$ cat src/rtl/noc_traffic_endpoint.sv
// noc_traffic_endpoint: per-node NoC traffic source (wormhole TX) and format-checking sink (RX).
// Optional NOC_RX_BACKPRESSURE_EN: rx_ready driven by a free-running LFSR for pseudo-random stalls.
module noc_traffic_endpoint #(
  parameter int          DATA_WIDTH       = 32,
  parameter int          DEST_WIDTH       = 4,
  parameter int          NODE_ID          = 0,
  parameter int          NUM_NODES        = 9,
  parameter int          FLITS_PER_PACKET = 6,
  parameter int          NUM_PACKETS      = 1,
  parameter int          GAP_CYCLES       = 0,
  parameter logic [15:0] LFSR_SEED        = 16'hACE1
) (
  input  logic                  clk,
  input  logic                  rst,
  input  logic                  start,
  output logic [DATA_WIDTH-1:0] tx_data,
  output logic                  tx_valid,
  input  logic                  tx_ready,
  input  logic [DATA_WIDTH-1:0] rx_data,
  input  logic                  rx_valid,
  output logic                  rx_ready,
  output logic                  done,
  output logic [15:0]           pkts_sent,
  output logic [15:0]           pkts_rcvd,
  output logic                  err
);

  localparam logic [DEST_WIDTH-1:0] NODE_FIELD = DEST_WIDTH'(NODE_ID);
  localparam logic [DEST_WIDTH-1:0] LAST_IDX   = DEST_WIDTH'(FLITS_PER_PACKET - 1);
  localparam logic [DEST_WIDTH-1:0] FIRST_BODY = DEST_WIDTH'(1);
  localparam logic [15:0] NODES_W    = 16'(NUM_NODES);
  localparam logic [15:0] NODE_W     = 16'(NODE_ID);
  localparam logic [15:0] ALT_DEST_W = 16'((NODE_ID + 1) % NUM_NODES);
  localparam logic [15:0] PKT_LAST   = 16'(NUM_PACKETS);
  localparam logic [15:0] GAP_LAST   = (GAP_CYCLES > 0) ? 16'(GAP_CYCLES - 1) : 16'd0;
  localparam bit          GAP_EN     = (GAP_CYCLES > 0);

  typedef enum logic [2:0] {
    ST_IDLE = 3'd0,
    ST_HEAD = 3'd1,
    ST_BODY = 3'd2,
    ST_GAP  = 3'd3,
    ST_DONE = 3'd4
  } tx_state_t;

  function automatic logic [15:0] lfsr_next(input logic [15:0] s);
    return {s[14:0], s[15] ^ s[13] ^ s[12] ^ s[10]};
  endfunction

  // Never address our own node: a self-hit is redirected to the next node id.
  function automatic logic [DEST_WIDTH-1:0] pick_dest(input logic [15:0] l);
    logic [15:0] d;
    d = ((l % NODES_W) == NODE_W) ? ALT_DEST_W : (l % NODES_W);
    return DEST_WIDTH'(d);
  endfunction

  function automatic logic [DATA_WIDTH-1:0] make_flit(input logic [DEST_WIDTH-1:0] field,
                                                      input logic [7:0] seq);
    logic [DATA_WIDTH-1:0] f;
    f = '0;
    f[DEST_WIDTH-1:0]              = field;
    f[2*DEST_WIDTH-1:DEST_WIDTH]   = NODE_FIELD;
    f[2*DEST_WIDTH+7:2*DEST_WIDTH] = seq;
    return f;
  endfunction

  tx_state_t             state_r, state_nxt_s;
  logic [DEST_WIDTH-1:0] fcnt_r, fcnt_nxt_s;
  logic [15:0]           gap_cnt_r, gap_nxt_s;
  logic [15:0]           lfsr_r;
  logic [15:0]           pkts_sent_r;
  logic [DATA_WIDTH-1:0] tx_data_r, tx_data_nxt_s;
  logic                  tx_valid_r, done_r;
  logic                  tx_xfer_s, sent_inc_s, lfsr_adv_s;
  logic [7:0]            seq_nxt_s;

  logic [DEST_WIDTH-1:0] ridx_r;
  logic [15:0]           pkts_rcvd_r;
  logic                  err_r, rx_ready_r, rx_xfer_s, rx_bad_s;
  logic                  rx_unused_s;

  assign tx_xfer_s   = tx_valid_r && tx_ready;
  assign rx_xfer_s   = rx_valid && rx_ready_r;
  assign rx_unused_s = ^rx_data[DATA_WIDTH-1:DEST_WIDTH];

  // TX next-state: packet sequencing, flit counting and inter-packet gap.
  always_comb begin
    state_nxt_s = state_r;
    fcnt_nxt_s  = fcnt_r;
    gap_nxt_s   = gap_cnt_r;
    sent_inc_s  = 1'b0;
    lfsr_adv_s  = 1'b0;
    case (state_r)
      ST_IDLE: begin
        if (start) state_nxt_s = ST_HEAD;
        else       state_nxt_s = ST_IDLE;
      end
      ST_HEAD: begin
        if (tx_xfer_s) begin
          state_nxt_s = ST_BODY;
          fcnt_nxt_s  = FIRST_BODY;
          lfsr_adv_s  = 1'b1;
        end else begin
          state_nxt_s = ST_HEAD;
        end
      end
      ST_BODY: begin
        if (tx_xfer_s && (fcnt_r == LAST_IDX)) begin
          sent_inc_s = 1'b1;
          gap_nxt_s  = 16'd0;
          if ((pkts_sent_r + 16'd1) == PKT_LAST) state_nxt_s = ST_DONE;
          else if (GAP_EN)                       state_nxt_s = ST_GAP;
          else                                   state_nxt_s = ST_HEAD;
        end else if (tx_xfer_s) begin
          fcnt_nxt_s = fcnt_r + FIRST_BODY;
        end else begin
          state_nxt_s = ST_BODY;
        end
      end
      ST_GAP: begin
        if (gap_cnt_r == GAP_LAST) state_nxt_s = ST_HEAD;
        else                       gap_nxt_s   = gap_cnt_r + 16'd1;
      end
      ST_DONE: state_nxt_s = ST_DONE;
      default: state_nxt_s = ST_IDLE;
    endcase
  end

  // TX flit builder: new head on HEAD entry, next body on each body advance, hold while stalled.
  always_comb begin
    tx_data_nxt_s = tx_data_r;
    seq_nxt_s     = pkts_sent_r[7:0] + {7'd0, sent_inc_s};
    if (state_nxt_s == ST_HEAD) begin
      if (state_r != ST_HEAD) tx_data_nxt_s = make_flit(pick_dest(lfsr_r), seq_nxt_s);
      else                    tx_data_nxt_s = tx_data_r;
    end else if (state_nxt_s == ST_BODY) begin
      if (tx_xfer_s) tx_data_nxt_s = make_flit(fcnt_nxt_s, pkts_sent_r[7:0]);
      else           tx_data_nxt_s = tx_data_r;
    end else begin
      tx_data_nxt_s = '0;
    end
  end

  // TX registers; valid and data are registered so reset drops them immediately.
  always_ff @(posedge clk or posedge rst) begin
    if (rst) begin
      state_r     <= ST_IDLE;
      fcnt_r      <= '0;
      gap_cnt_r   <= 16'd0;
      lfsr_r      <= LFSR_SEED;
      pkts_sent_r <= 16'd0;
      tx_data_r   <= '0;
      tx_valid_r  <= 1'b0;
      done_r      <= 1'b0;
    end else begin
      state_r    <= state_nxt_s;
      fcnt_r     <= fcnt_nxt_s;
      gap_cnt_r  <= gap_nxt_s;
      tx_data_r  <= tx_data_nxt_s;
      tx_valid_r <= (state_nxt_s == ST_HEAD) || (state_nxt_s == ST_BODY);
      done_r     <= (state_nxt_s == ST_DONE);
      if (lfsr_adv_s) lfsr_r <= lfsr_next(lfsr_r);
      if (sent_inc_s) pkts_sent_r <= pkts_sent_r + 16'd1;
    end
  end

  // RX format check: head must address this node, body must carry its own position.
  always_comb begin
    if (ridx_r == '0) rx_bad_s = (rx_data[DEST_WIDTH-1:0] != NODE_FIELD);
    else              rx_bad_s = (rx_data[DEST_WIDTH-1:0] != ridx_r);
  end

  // RX position tracking, saturating packet count and sticky error.
  always_ff @(posedge clk or posedge rst) begin
    if (rst) begin
      ridx_r      <= '0;
      pkts_rcvd_r <= 16'd0;
      err_r       <= 1'b0;
    end else if (rx_xfer_s) begin
      if (rx_bad_s) err_r <= 1'b1;
      if (ridx_r == LAST_IDX) begin
        ridx_r <= '0;
        if (pkts_rcvd_r != 16'hFFFF) pkts_rcvd_r <= pkts_rcvd_r + 16'd1;
      end else begin
        ridx_r <= ridx_r + FIRST_BODY;
      end
    end
  end

`ifdef NOC_RX_BACKPRESSURE_EN
  logic [15:0] lfsr_rx_r;
  logic [15:0] lfsr_rx_nxt_s;

  assign lfsr_rx_nxt_s = lfsr_next(lfsr_rx_r);

  // Free-running stall generator; rx_ready mirrors ~lfsr_rx[0] after every step.
  always_ff @(posedge clk or posedge rst) begin
    if (rst) begin
      lfsr_rx_r  <= ~LFSR_SEED;
      rx_ready_r <= 1'b0;
    end else begin
      lfsr_rx_r  <= lfsr_rx_nxt_s;
      rx_ready_r <= ~lfsr_rx_nxt_s[0];
    end
  end
`else
  // Sink always ready once out of reset.
  always_ff @(posedge clk or posedge rst) begin
    if (rst) rx_ready_r <= 1'b0;
    else     rx_ready_r <= 1'b1;
  end
`endif

  assign tx_data   = tx_data_r;
  assign tx_valid  = tx_valid_r;
  assign rx_ready  = rx_ready_r;
  assign done      = done_r;
  assign pkts_sent = pkts_sent_r;
  assign pkts_rcvd = pkts_rcvd_r;
  assign err       = err_r;

endmodule

$ cat config.mk
export PLATFORM = asap7
export DESIGN_NAME = noc_traffic_endpoint
export DESIGN_NICKNAME = d
export VERILOG_FILES = /design/src/rtl/noc_traffic_endpoint.sv
export SDC_FILE = /design/constraint.sdc
export NUM_CORES = 1
export LEC_CHECK = 0
export ABC_AREA = 1
export BUFFER_PORTS_ARGS = -buffer_cell BUFx2_ASAP7_75t_R
export CAP_MARGIN = 40
export CORE_UTILIZATION = 25
export CORNER = TC
export CTS_CLUSTER_DIAMETER = 30
export DETAILED_ROUTE_END_ITERATION = 10
export PLACE_DENSITY = 0.52
export SYNTH_ARGS = -nofsm -noshare
export SYNTH_HDL_FRONTEND = slang
export SYNTH_SLANG_ARGS = --single-unit
$ cat constraint.sdc
# times in ps, capacitances in fF
create_clock -name clk -period 1161 [get_ports clk]
set_clock_uncertainty 10 [all_clocks]
set_input_delay 232.2 -clock clk [delete_from_list [all_inputs] [get_ports clk]]
set_output_delay 232.2 -clock clk [all_outputs]
set_load 1 [all_outputs]
Word level (Yosys, flattened, before mapping). Index checks and enable logic that the tools add are counted.

Add/sub/neg operators: 6. Multiply operators: 0. Div/mod/pow operators: 1. Magnitude comparators: 0. Equality and inequality tests: 17. Shift-type cells: 0. Muxes and demuxes: 25. Bitwise operators: 3. Reduce and logical (&&, ||, !) cells: 14.

Operator list (count): two-way mux 32 bit (4); adder 16 x 1 -> 16 bit (second input constant) (3); zero test 16 bit (2); two-way mux 16 bit (2); case mux 16 bit (2 select lines) (1); two-way mux 4 bit (5); == test 16 x 1 -> 1 bit (second input constant) (1); modulo 16 x 4 -> 16 bit (second input constant) (1); inequality test 16 bit (second input constant) (1); case mux 3 bit (5 select lines) (1); two-way mux 3 bit (4); == test 3 x 2 -> 1 bit (second input constant) (3); adder 4 x 1 -> 4 bit (second input constant) (2); adder 8 x 1 -> 8 bit (1); == test 4 x 3 -> 1 bit (second input constant) (2); case mux 4 bit (2 select lines) (1); == test 3 x 1 -> 1 bit (second input constant) (2); == test 3 bit (second input constant) (2); two-way mux 1 bit (6); AND reduction 3 bit (2); zero test 4 bit (1); inequality test 2 bit (second input constant) (2); inequality test 4 bit (1); AND reduction 2 bit (2); other kinds (10) (14).

Register bits: 111. Latch bits: 0. RAM bits: 0. Bits in read-only memories: 0. Input bits: 37. Output and inout port bits: 68. Logic and storage cells: 78. Memories: 0.

Depth between registers and ports, before layout. Gate-level depths: netlist of run 1.

Word-level depth: 8. Mapped depth: 52. Depth with buffers taken out: 51.

Least setup slack after synthesis of run 1. Ideal clock, no wire load.

Kind: register to register. Start: reg lfsr_r[12]. End: reg tx_data_r[0], in the netlist tx_data[0]. Setup time: 22.0 ps. Arrival time: 1153.8 ps. Data required time: 1129.0 ps. Setup slack: -24.7 ps. Stages on the path, launching flop included: 47. Buffers on the path: 0. Clock period less this slack: 1185.7 ps. Cell sequence: DFFASRHQNx1 > NAND2x1 > OAI21x1 > OAI21x1 > OAI21x1 > AOI21x1 > NOR2x2 > NAND3x1 > AOI21x1 > NAND2x2 > NAND3x1 > OAI21x1 > AOI21x1 > XNOR2x1 > AOI21x1 > NAND2x1 > INVx1 > NOR2x1 > [11 not listed] > INVx3 > OAI21x1 > NAND2x1 > AOI21x1 > NOR2x1 > XOR2x2 > NOR2x2 > NOR2x2 > INVx1 > AOI21x1 > NAND3x1 > AND2x2 > OAI21x1 > OAI21x1 > XOR2x2 > OAI21x1 > NAND2x1 > AOI21x1.

Word-level cells in the longest chain between the ends: 5.

Ends and longest elaborated chain: from (decl) (RTL line 70) `logic [15:0] lfsr_r;`; from (signal assigned) (RTL line 162) `if (lfsr_adv_s) lfsr_r <= lfsr_next(lfsr_r);`; modulo 16 x 4 -> 16 bit * (RTL line 53) `d = ((l % NODES_W) == NODE_W) ? ALT_DEST_W : (l % NODES_W);`; zero test 16 bit (RTL line 53); two-way mux 4 bit * (RTL line 53); two-way mux 32 bit * (RTL line 134) `if (state_r != ST_HEAD) tx_data_nxt_s = make_flit(pick_dest(lfsr_r), seq_nxt_s);`; two-way mux 32 bit * (RTL line 133) `if (state_nxt_s == ST_HEAD) begin`; to (signal assigned) (RTL line 159) `tx_data_r <= tx_data_nxt_s;`; to (decl) (RTL line 72) `logic [DATA_WIDTH-1:0] tx_data_r, tx_data_nxt_s;`.

Mark *: on every way between the ends. The rest lies on a longest branch, timed or not. The select of a mux whose other input is x is not followed. A chain may end at the register's enable or synchronous reset.

Worst setup path after layout of run 1.
Start: reg lfsr_r[13]. End: reg tx_data_r[0], in the netlist tx_data[0].

The elaborated chain is that of the path after synthesis.

==> run summary, run 1 <==
==================================================================================
Number of buffers added by the clock tree synthesis step                         9
Cell family with the largest share of critical-path delay             compound AO/OA/AOI/OAI gates
Die Footprint                                                             495 um^2
CP Capture Type                                                          flip-flop
Hold Path End                                                                  err
CTS tree                                                                      done
Post-Synthesis Cells                                                           817
Share of the synthesized area in the top cell type                           0.333
Sum of buffers and inverters on the critical path                                4
Top area cells in the synthesized netlist                             DFFASRHQNx1 (33%), XOR2x2 (8.9%), OAI21x1 (6.8%)
Total number of H-tree levels                                                    3
Register area                                                            34.1 um^2
Detailed placer's ending HPWL                                              1500 um
# fillers                                                                     1984
Total of warnings raised by yosys                                                1
Result of the run                                                     finished clean
Data arrival time of the critical path                                     1191 ps
Post-placement setup slack                                                 3.67 ps
Total standard cell area after synthesis                                  103 um^2
Most frequent cell after synthesis                                           INVx1
Average footprint of a synthesized cell                                 0.125 um^2
Pins Over Slew Limit                                                             0
Count of inserted antenna diode cells                                            0
Detailed Route Iter0 Violations                                                 85
RSZ-0062 raised after global routing                                           yes
Count of unresolved DRC violations after routing                                 0
Slowest Stage Delay on Critical Path                                         80 ps
Routed wire per std cell                                                   1.56 um
Most frequent cells after synthesis                                   INVx1 (146), DFFASRHQNx1 (90), NOR2x1 (67)
Total routed wirelength                                                    1910 um
Initial core utilization                                                     0.254
Routability-driven placement congestion ratio                                0.542
Tmin final                                                                 1154 ps
Boundary Pins                                                                  105
Seq cells post-synth                                                            90
GRT Overall Usage                                                           0.0471
Final nets                                                                    1108
Max Root-Sink Buffers                                                            2
Sum of negative setup slack                                                   0 ps
Most area-hungry cell type in the Yosys netlist                        DFFASRHQNx1
Growth of design area from synthesis to finish                               23.0%
Smallest setup slack after layout                                          7.15 ps
Hold Crit Start                                                                err
Type of the worst setup path                                          flip-flop to flip-flop
Slowest CP cell                                                        DFFASRHQNx1
Crit Reg-Reg Startpoint                                                 lfsr_r[13]
Maximum number of pins on one net before global-route repair                    55
Proportion of synthesized chip area in sequential cells                      0.333
Share of final-layout standard cells stronger than drive strength 1          0.292
Post-DR vias/cell                                                             6.06
Final number of hold-violating endpoints                                         0
Most used flip-flop cell after synthesis                               DFFASRHQNx1
Clk sinks                                                                       90
Relative slew margins                                                        0.532
R2R Setup Slk                                                                 7 ps
Clock latency on the worst-skew pair                                         66 ps
Quantity of hold-fixing buffers added after cts                                  0
Port-buffer cells                                                               56
Floorplan die height                                                       22.3 um
Slew of the pin with the lowest slew margin                                 150 ps
Max-Cap Viols                                                                    0
Number of detailed-route iterations in the first pass                            3
Total via count after detailed routing                                        7416
Post-route ant nets                                                              0
Share of the clock period used by the worst path                             0.994
Hold Path Class                                                       flip-flop to flip-flop
Number of setup violations in the final report                                   0
Startpoint Class                                                         flip-flop
Row count                                                                       74
Total overflow reported by the global router                                     0
Library cells used by synthesis                                                 35
Total area of multi-input combinational cells                            59.1 um^2
Achievable frequency                                                       867 MHz
Width of the die                                                           22.3 um
Worst Reg-to-Reg Cells                                                          47
Critical path's most frequent cell                                         OAI21x1
Async SR Flop Fraction                                                        1.00
Worst EP required                                                          1199 ps
RR Endpoint                                                             tx_data[0]
Vias in the first global route                                                7041
Core region area                                                          404 um^2
Clock transition at the registers of the reported paths                      29 ps
Wire length of the first global-routing pass                               3210 um
Minimum hold slack                                                         44.4 ps
Hold Path Stages                                                                 1
Critical-path maximum fanout                                                     4
Clk root buf                                                                 BUFx4
==================================================================================
[cells by family (layout without fill, tap and decap cells)]
| family | Yosys count | count (layout) | synth area share |
|---|---|---|---|
| AND/OR/NAND/NOR | 269 | 269 | 0.260 |
| AO/OA/AOI/OAI | 206 | 206 | 0.217 |
| buffers and inverters | 189 | 339 | 0.0939 |
| flip-flops | 90 | 90 | 0.333 |
| XOR/XNOR | 61 | 61 | 0.0956 |
| other | 2 | 111 | 0.000853 |
[per-stage QoR]
| stage | utilization | area [um^2] | std cells |
|---|---|---|---|
| global route | 0.313 | 126 | 1224 |
| global placement | 0.302 | 122 | 1193 |
| detailed placement | 0.302 | 122 | 1193 |
| finish | 0.313 | 126 | 1224 |
| CTS | 0.308 | 124 | 1209 |
| floorplan | - | 107 | 926 |
[how the worst max path moves through the flow]
stage          startpoint    endpoint  cells after the start
3_3_place_gp   lfsr_r[13]  tx_data[0]                     47
3_5_place_dp   lfsr_r[13]  tx_data[0]                     45
4_1_cts        lfsr_r[13]  tx_data[0]                     46
2_1_floorplan  lfsr_r[12]  tx_data[0]                     46
6_report       lfsr_r[13]  tx_data[0]                     47
5_1_grt        lfsr_r[13]  tx_data[0]                     50
[sequential cells by signal, indices dropped and copies added, names as in the netlist]
signal,cells
done,1
err,1
fcnt_r,4
gap_cnt_r,16
lfsr_r,16
pkts_rcvd,16
pkts_sent,16
ridx_r,4
rx_ready,1
state_r,2
tx_data,12
tx_valid,1
[metal layers]
metal / share of wire / track usage / up-vias / routed length, um
M1: - / - / 3016 / -
M2: 0.42 / 0.107 / 4113 / 802
M3: 0.51 / 0.0997 / 230 / 977
M4: 0.053 / 0.0136 / 57 / 101
M5: 0.017 / 0.00732 / 0 / 32
M6: 0 / 0 / 0 / 0
M7: 0 / 0 / - / 0
[cell usage in the layout, fill, tap and decap left out, types with 2 or more instances in the layout]
cell         synthesis  routed
INVx5                0       2
NOR2x1              67      66
NOR3x1               8       8
INVx3                2       3
AOI21x1             53      53
BUFx6f               1       6
AND3x1              51      51
AND2x2              15      15
BUFx4                1       9
XNOR2x2              3       3
XOR2x2              57      57
NAND3x1             19      17
TIELOx1              1      20
OR3x1               12      12
BUFx10               0       2
OA21x2              22      22
AO21x1              61      61
TIEHIx1              1      91
AND5x1               8       8
AOI211x1             4       4
BUFx2               33      57
INVx1              146     140
AO32x1               2       2
OAI21x1             60      60
NOR2x2               5       6
AND4x1              11      11
NAND2x1             64      62
OR4x1                2       2
DFFASRHQNx1         90      90
BUFx3                1     108
NAND2x2              7       9
INVx2                4       9
NAND3x2              0       2
AOI22x1              2       2
[area by class of cell]
cell class                 count  share of cell area
clock buffer                  13              0.0125
clock inverter                 3             0.00439
inverter                     152              0.0544
multi-input combinational    536               0.469
sequential                    90               0.270
tap                          148              0.0342
tie                          111              0.0385
timing repair buffer         171               0.117
[repair_timing]
action	in CTS	in global routing
setup endpoints to repair	0	4
gates resized for setup	0	11
setup buffers	0	14
Power of run 1 is not shown: default switching activity piles up to over one toggle a cycle in this logic, so the estimate is an artifact.
==> run 2, diff against run 1 <==
--- a/config.mk
+++ b/config.mk
@@ -8,11 +8,13 @@
 export ABC_AREA = 1
 export BUFFER_PORTS_ARGS = -buffer_cell BUFx2_ASAP7_75t_R
 export CAP_MARGIN = 40
+export CELL_PAD_IN_SITES_DETAIL_PLACEMENT = 0
+export CELL_PAD_IN_SITES_GLOBAL_PLACEMENT = 1
 export CORE_UTILIZATION = 25
 export CORNER = TC
 export CTS_CLUSTER_DIAMETER = 30
 export DETAILED_ROUTE_END_ITERATION = 10
-export PLACE_DENSITY = 0.52
+export PLACE_DENSITY = 0.61
 export SYNTH_ARGS = -nofsm -noshare
 export SYNTH_HDL_FRONTEND = slang
 export SYNTH_SLANG_ARGS = --single-unit
==> run summary, run 2 (synthesis results as in run 1) <==
==================================================================================
Total number of H-tree levels                                                    3
Critical path's most frequent cell                                         OAI21x1
Highest-count cells in the layout ignoring fill and taps              INVx1 (145), BUFx3 (101), TIEHIx1 (91)
Detail Route M4 WL                                                          102 um
Type of the worst setup path                                          flip-flop to flip-flop
Clock transition at the registers of the reported paths                      31 ps
DRT M2 WL                                                                   824 um
Detailed placer's ending HPWL                                              1520 um
Max Root-Sink Buffers                                                            2
Port-buffer cells                                                               56
Number of buffers added by the clock tree synthesis step                         9
Number of setup violations in the final report                                   0
Achievable frequency                                                       874 MHz
Core region area                                                          404 um^2
Max-Cap Viols                                                                    0
Total via count after detailed routing                                        7289
Routability-driven placement congestion ratio                                0.537
Hold Crit Start                                                                err
Pins Over Slew Limit                                                             0
Maximum number of pins on one net before global-route repair                    33
Count of unresolved DRC violations after routing                                 0
Slowest Stage Delay on Critical Path                                         80 ps
Row count                                                                       74
Post-route ant nets                                                              0
Slew of the pin with the lowest slew margin                                 143 ps
Width of the die                                                           22.3 um
Final number of hold-violating endpoints                                         0
Clk root buf                                                                 BUFx4
Crit Reg-Reg Startpoint                                                 lfsr_r[13]
Wire length of the first global-routing pass                               3260 um
Data arrival time of the critical path                                     1184 ps
Vias in the first global route                                                6923
CTS tree                                                                      done
Initial core utilization                                                     0.254
Clk sinks                                                                       90
Hold Path Class                                                       flip-flop to flip-flop
Startpoint Class                                                         flip-flop
Tmin final                                                                 1145 ps
Sum of buffers and inverters on the critical path                                3
Result of the run                                                     finished clean
Cell family with the largest share of critical-path delay             compound AO/OA/AOI/OAI gates
Post-DR vias/cell                                                             5.97
Growth of design area from synthesis to finish                               23.1%
Routed wire per std cell                                                   1.59 um
Detailed Route Iter0 Violations                                                126
Floorplan die height                                                       22.3 um
M3 layer wire length in the routed design                                   990 um
Quantity of hold-fixing buffers added after cts                                  0
Share of final-layout standard cells stronger than drive strength 1          0.286
Most common library cell in the layout ignoring fill and taps                INVx1
CP Capture Type                                                          flip-flop
Post-placement setup slack                                                -6.56 ps
Launching element of the worst setup path                               lfsr_r[13]
RSZ-0062 raised after global routing                                           yes
Final standard cell utilization of the core                                  0.313
Minimum hold slack                                                         45.4 ps
Worst EP required                                                          1201 ps
Clock latency on the worst-skew pair                                         68 ps
Final nets                                                                    1105
Sum of negative setup slack                                                   0 ps
GRT Overall Usage                                                           0.0484
Relative slew margins                                                        0.554
Share of the clock period used by the worst path                             0.986
Critical-path maximum fanout                                                     5
Smallest setup slack after layout                                          16.5 ps
Total overflow reported by the global router                                     0
Die Footprint                                                             495 um^2
Slowest CP cell                                                        DFFASRHQNx1
Boundary Pins                                                                  105
Total routed wirelength                                                    1950 um
Count of inserted antenna diode cells                                            0
Number of detailed-route iterations in the first pass                            3
==================================================================================
[run 2: worst paths after layout]
| check | cells after the start | slack, ps | end |
|---|---|---|---|
| setup / recovery | 46 | 16 | tx_data[0] |
| hold / removal | 1 | 45 | err |
| setup reg to reg | 46 | 16 | tx_data[0] |
| hold reg to reg | 1 | 45 | err |
| max in group asynchronous | 4 | 848 | lfsr_r[6] |
| min in group asynchronous | 2 | 166 | pkts_rcvd[1] |
[run 2: stage by stage]
step	cells	area, um^2
after floorplan	926	107
after global placement	1178	121
after detailed placement	1180	121
after CTS	1209	125
after global routing	1221	126
final	1221	126
[run 2: cell type report]
| cell class | count | area [um^2] |
|---|---|---|
| Tie cell | 111 | 4.86 |
| Sequential cell | 90 | 34.1 |
| Inverter | 152 | 6.79 |
| Clock inverter | 6 | 1.02 |
| Clock buffer | 10 | 0.991 |
| Tap cell | 148 | 4.32 |
| Timing Repair Buffer | 168 | 14.9 |
| Multi-Input combinational cell | 536 | 59.2 |
| Fill cell | 1971 | 277 |
[run 2: timing repair]
action,CTS,global route
resized for setup,2,6
pin swaps,26,23
endpoints found under the setup margin,3,4
setup buffers,13,12
[run 2: per-layer routing]
metal	vias to the layer above	global-route usage	share of wire
M1	3008	-	-
M5	0	0.00643	0.015
M2	4052	0.111	0.42
M4	48	0.0168	0.052
M6	0	0	0
M7	-	0	0
M3	181	0.100	0.51
Power of run 2 is left out for the same reason.
==> run 3, diff against run 2 <==
--- a/config.mk
+++ b/config.mk
@@ -15,6 +15,7 @@
 export CTS_CLUSTER_DIAMETER = 30
 export DETAILED_ROUTE_END_ITERATION = 10
 export PLACE_DENSITY = 0.61
+export SETUP_SLACK_MARGIN = 20.0
 export SYNTH_ARGS = -nofsm -noshare
 export SYNTH_HDL_FRONTEND = slang
 export SYNTH_SLANG_ARGS = --single-unit
==> run summary, run 3 (synthesis results as in run 1) <==
==================================================================================
Tmin final                                                                 1148 ps
Hold Path Stages                                                                 1
Max Root-Sink Buffers                                                            2
Share of final-layout standard cells stronger than drive strength 1          0.281
Clk sinks                                                                       90
Vias in the first global route                                                7037
Floorplan die height                                                       22.3 um
Crit Reg-Reg Startpoint                                                 lfsr_r[13]
Wire length of the first global-routing pass                               3270 um
Final nets                                                                    1091
Clock transition at the registers of the reported paths                      32 ps
Slowest Stage Delay on Critical Path                                         82 ps
R2R Setup Slk                                                                13 ps
Routed wire per std cell                                                   1.61 um
Relative slew margins                                                        0.438
Critical path's most frequent cell                                         OAI21x1
Critical-path maximum fanout                                                     5
Pins Over Slew Limit                                                             0
Number of detailed-route iterations in the first pass                            2
Post-DR vias/cell                                                             6.05
CTS tree                                                                      done
Die Footprint                                                             495 um^2
Width of the die                                                           22.3 um
Detailed Route Iter0 Violations                                                123
Total overflow reported by the global router                                     0
Share of the clock period used by the worst path                             0.989
Max-Cap Viols                                                                    0
Minimum hold slack                                                         44.6 ps
Quantity of hold-fixing buffers added after cts                                  0
Most common library cell in the layout ignoring fill and taps                INVx1
Highest-count cells in the layout ignoring fill and taps              INVx1 (143), TIEHIx1 (91), BUFx3 (91)
Total number of H-tree levels                                                    3
Initial core utilization                                                     0.254
Routability-driven placement congestion ratio                                0.542
Count of unresolved DRC violations after routing                                 0
GRT Overall Usage                                                           0.0484
Hold Path Class                                                       flip-flop to flip-flop
Post-route ant nets                                                              0
Core region area                                                          404 um^2
Sum of negative setup slack                                                   0 ps
Slew of the pin with the lowest slew margin                                 180 ps
Row count                                                                       74
Maximum number of pins on one net before global-route repair                    48
Data arrival time of the critical path                                     1188 ps
Port-buffer cells                                                               56
Slowest CP cell                                                        DFFASRHQNx1
Final standard cell utilization of the core                                  0.309
Hold Path End                                                                  err
Result of the run                                                     finished clean
Boundary Pins                                                                  105
Number of buffers added by the clock tree synthesis step                         9
Worst Reg-to-Reg Cells                                                          50
RR Endpoint                                                             tx_data[0]
Total routed wirelength                                                    1940 um
Total via count after detailed routing                                        7307
Hold Crit Start                                                                err
Growth of design area from synthesis to finish                               21.7%
Final number of hold-violating endpoints                                         0
Clock latency on the worst-skew pair                                         68 ps
Detailed placer's ending HPWL                                              1500 um
Worst EP required                                                          1200 ps
Achievable frequency                                                       871 MHz
Clk root buf                                                                 BUFx4
Count of inserted antenna diode cells                                            0
RSZ-0062 raised after global routing                                           yes
Startpoint Class                                                         flip-flop
Type of the worst setup path                                          flip-flop to flip-flop
Cell Count, Final, Fillers Out                                                1207
Post-Place Cells                                                              1169
Number of setup violations in the final report                                   0
CP Capture Type                                                          flip-flop
==================================================================================
run 3: cell count changes in the layout (fill, tap and decap cells not counted), moves of 2 or more:
cell	before	now
INVx3	5	3
INVx2	4	6
BUFx6f	9	7
INVx1	145	143
BUFx3	101	91
BUFx16f	2	0
run 3: worst max-delay path by stage:
stage / from / endpoint / cells after the start
floorplan: lfsr_r[12] / tx_data[0] / 47
detailed placement: lfsr_r[12] / tx_data[0] / 49
CTS: lfsr_r[13] / tx_data[0] / 47
finish: lfsr_r[13] / tx_data[0] / 50
global placement: lfsr_r[12] / tx_data[0] / 47
global route: lfsr_r[13] / tx_data[0] / 50
run 3: layout make-up:
| cell class | instances | area [um^2] |
|---|---|---|
| Clock buffer | 10 | 1.12 |
| Clock inverter | 6 | 0.904 |
| Fill cell | 1940 | 279 |
| Inverter | 152 | 6.82 |
| Multi-Input combinational cell | 536 | 59.5 |
| Sequential cell | 90 | 34.1 |
| Tap cell | 148 | 4.32 |
| Tie cell | 111 | 4.86 |
| Timing Repair Buffer | 154 | 13.1 |
run 3: layer usage:
layer  GRT usage  wire (um)
M3         0.102        999
M6             0          0
M5       0.00756         32
M4        0.0152        105
M7             0          0
M2         0.109        804
run 3: what timing repair did:
item | CTS | global route
pin swaps | 33 | 18
setup buffers | 14 | 8
gates resized for setup | 7 | 3
setup endpoints to repair | 4 | 4
gates cloned | 0 | 0
run 3: worst max-delay path, delay by kind of cell, from the launching register on:
kind            cells  cell delay (ps)
simple gates       23              412
xor+xnor            3              113
compound gates     18              376
buf+inv             6              124
flops               1               82
run 3: through the flow:
step	instance area, um^2	setup slack [ps]
finish	125	12.5
global route	125	-48.3
global placement	120	-6.58
detailed placement	120	-6.57
CTS	124	-5.23
floorplan	107	-20.1
Power of run 3 is left out for the same reason.
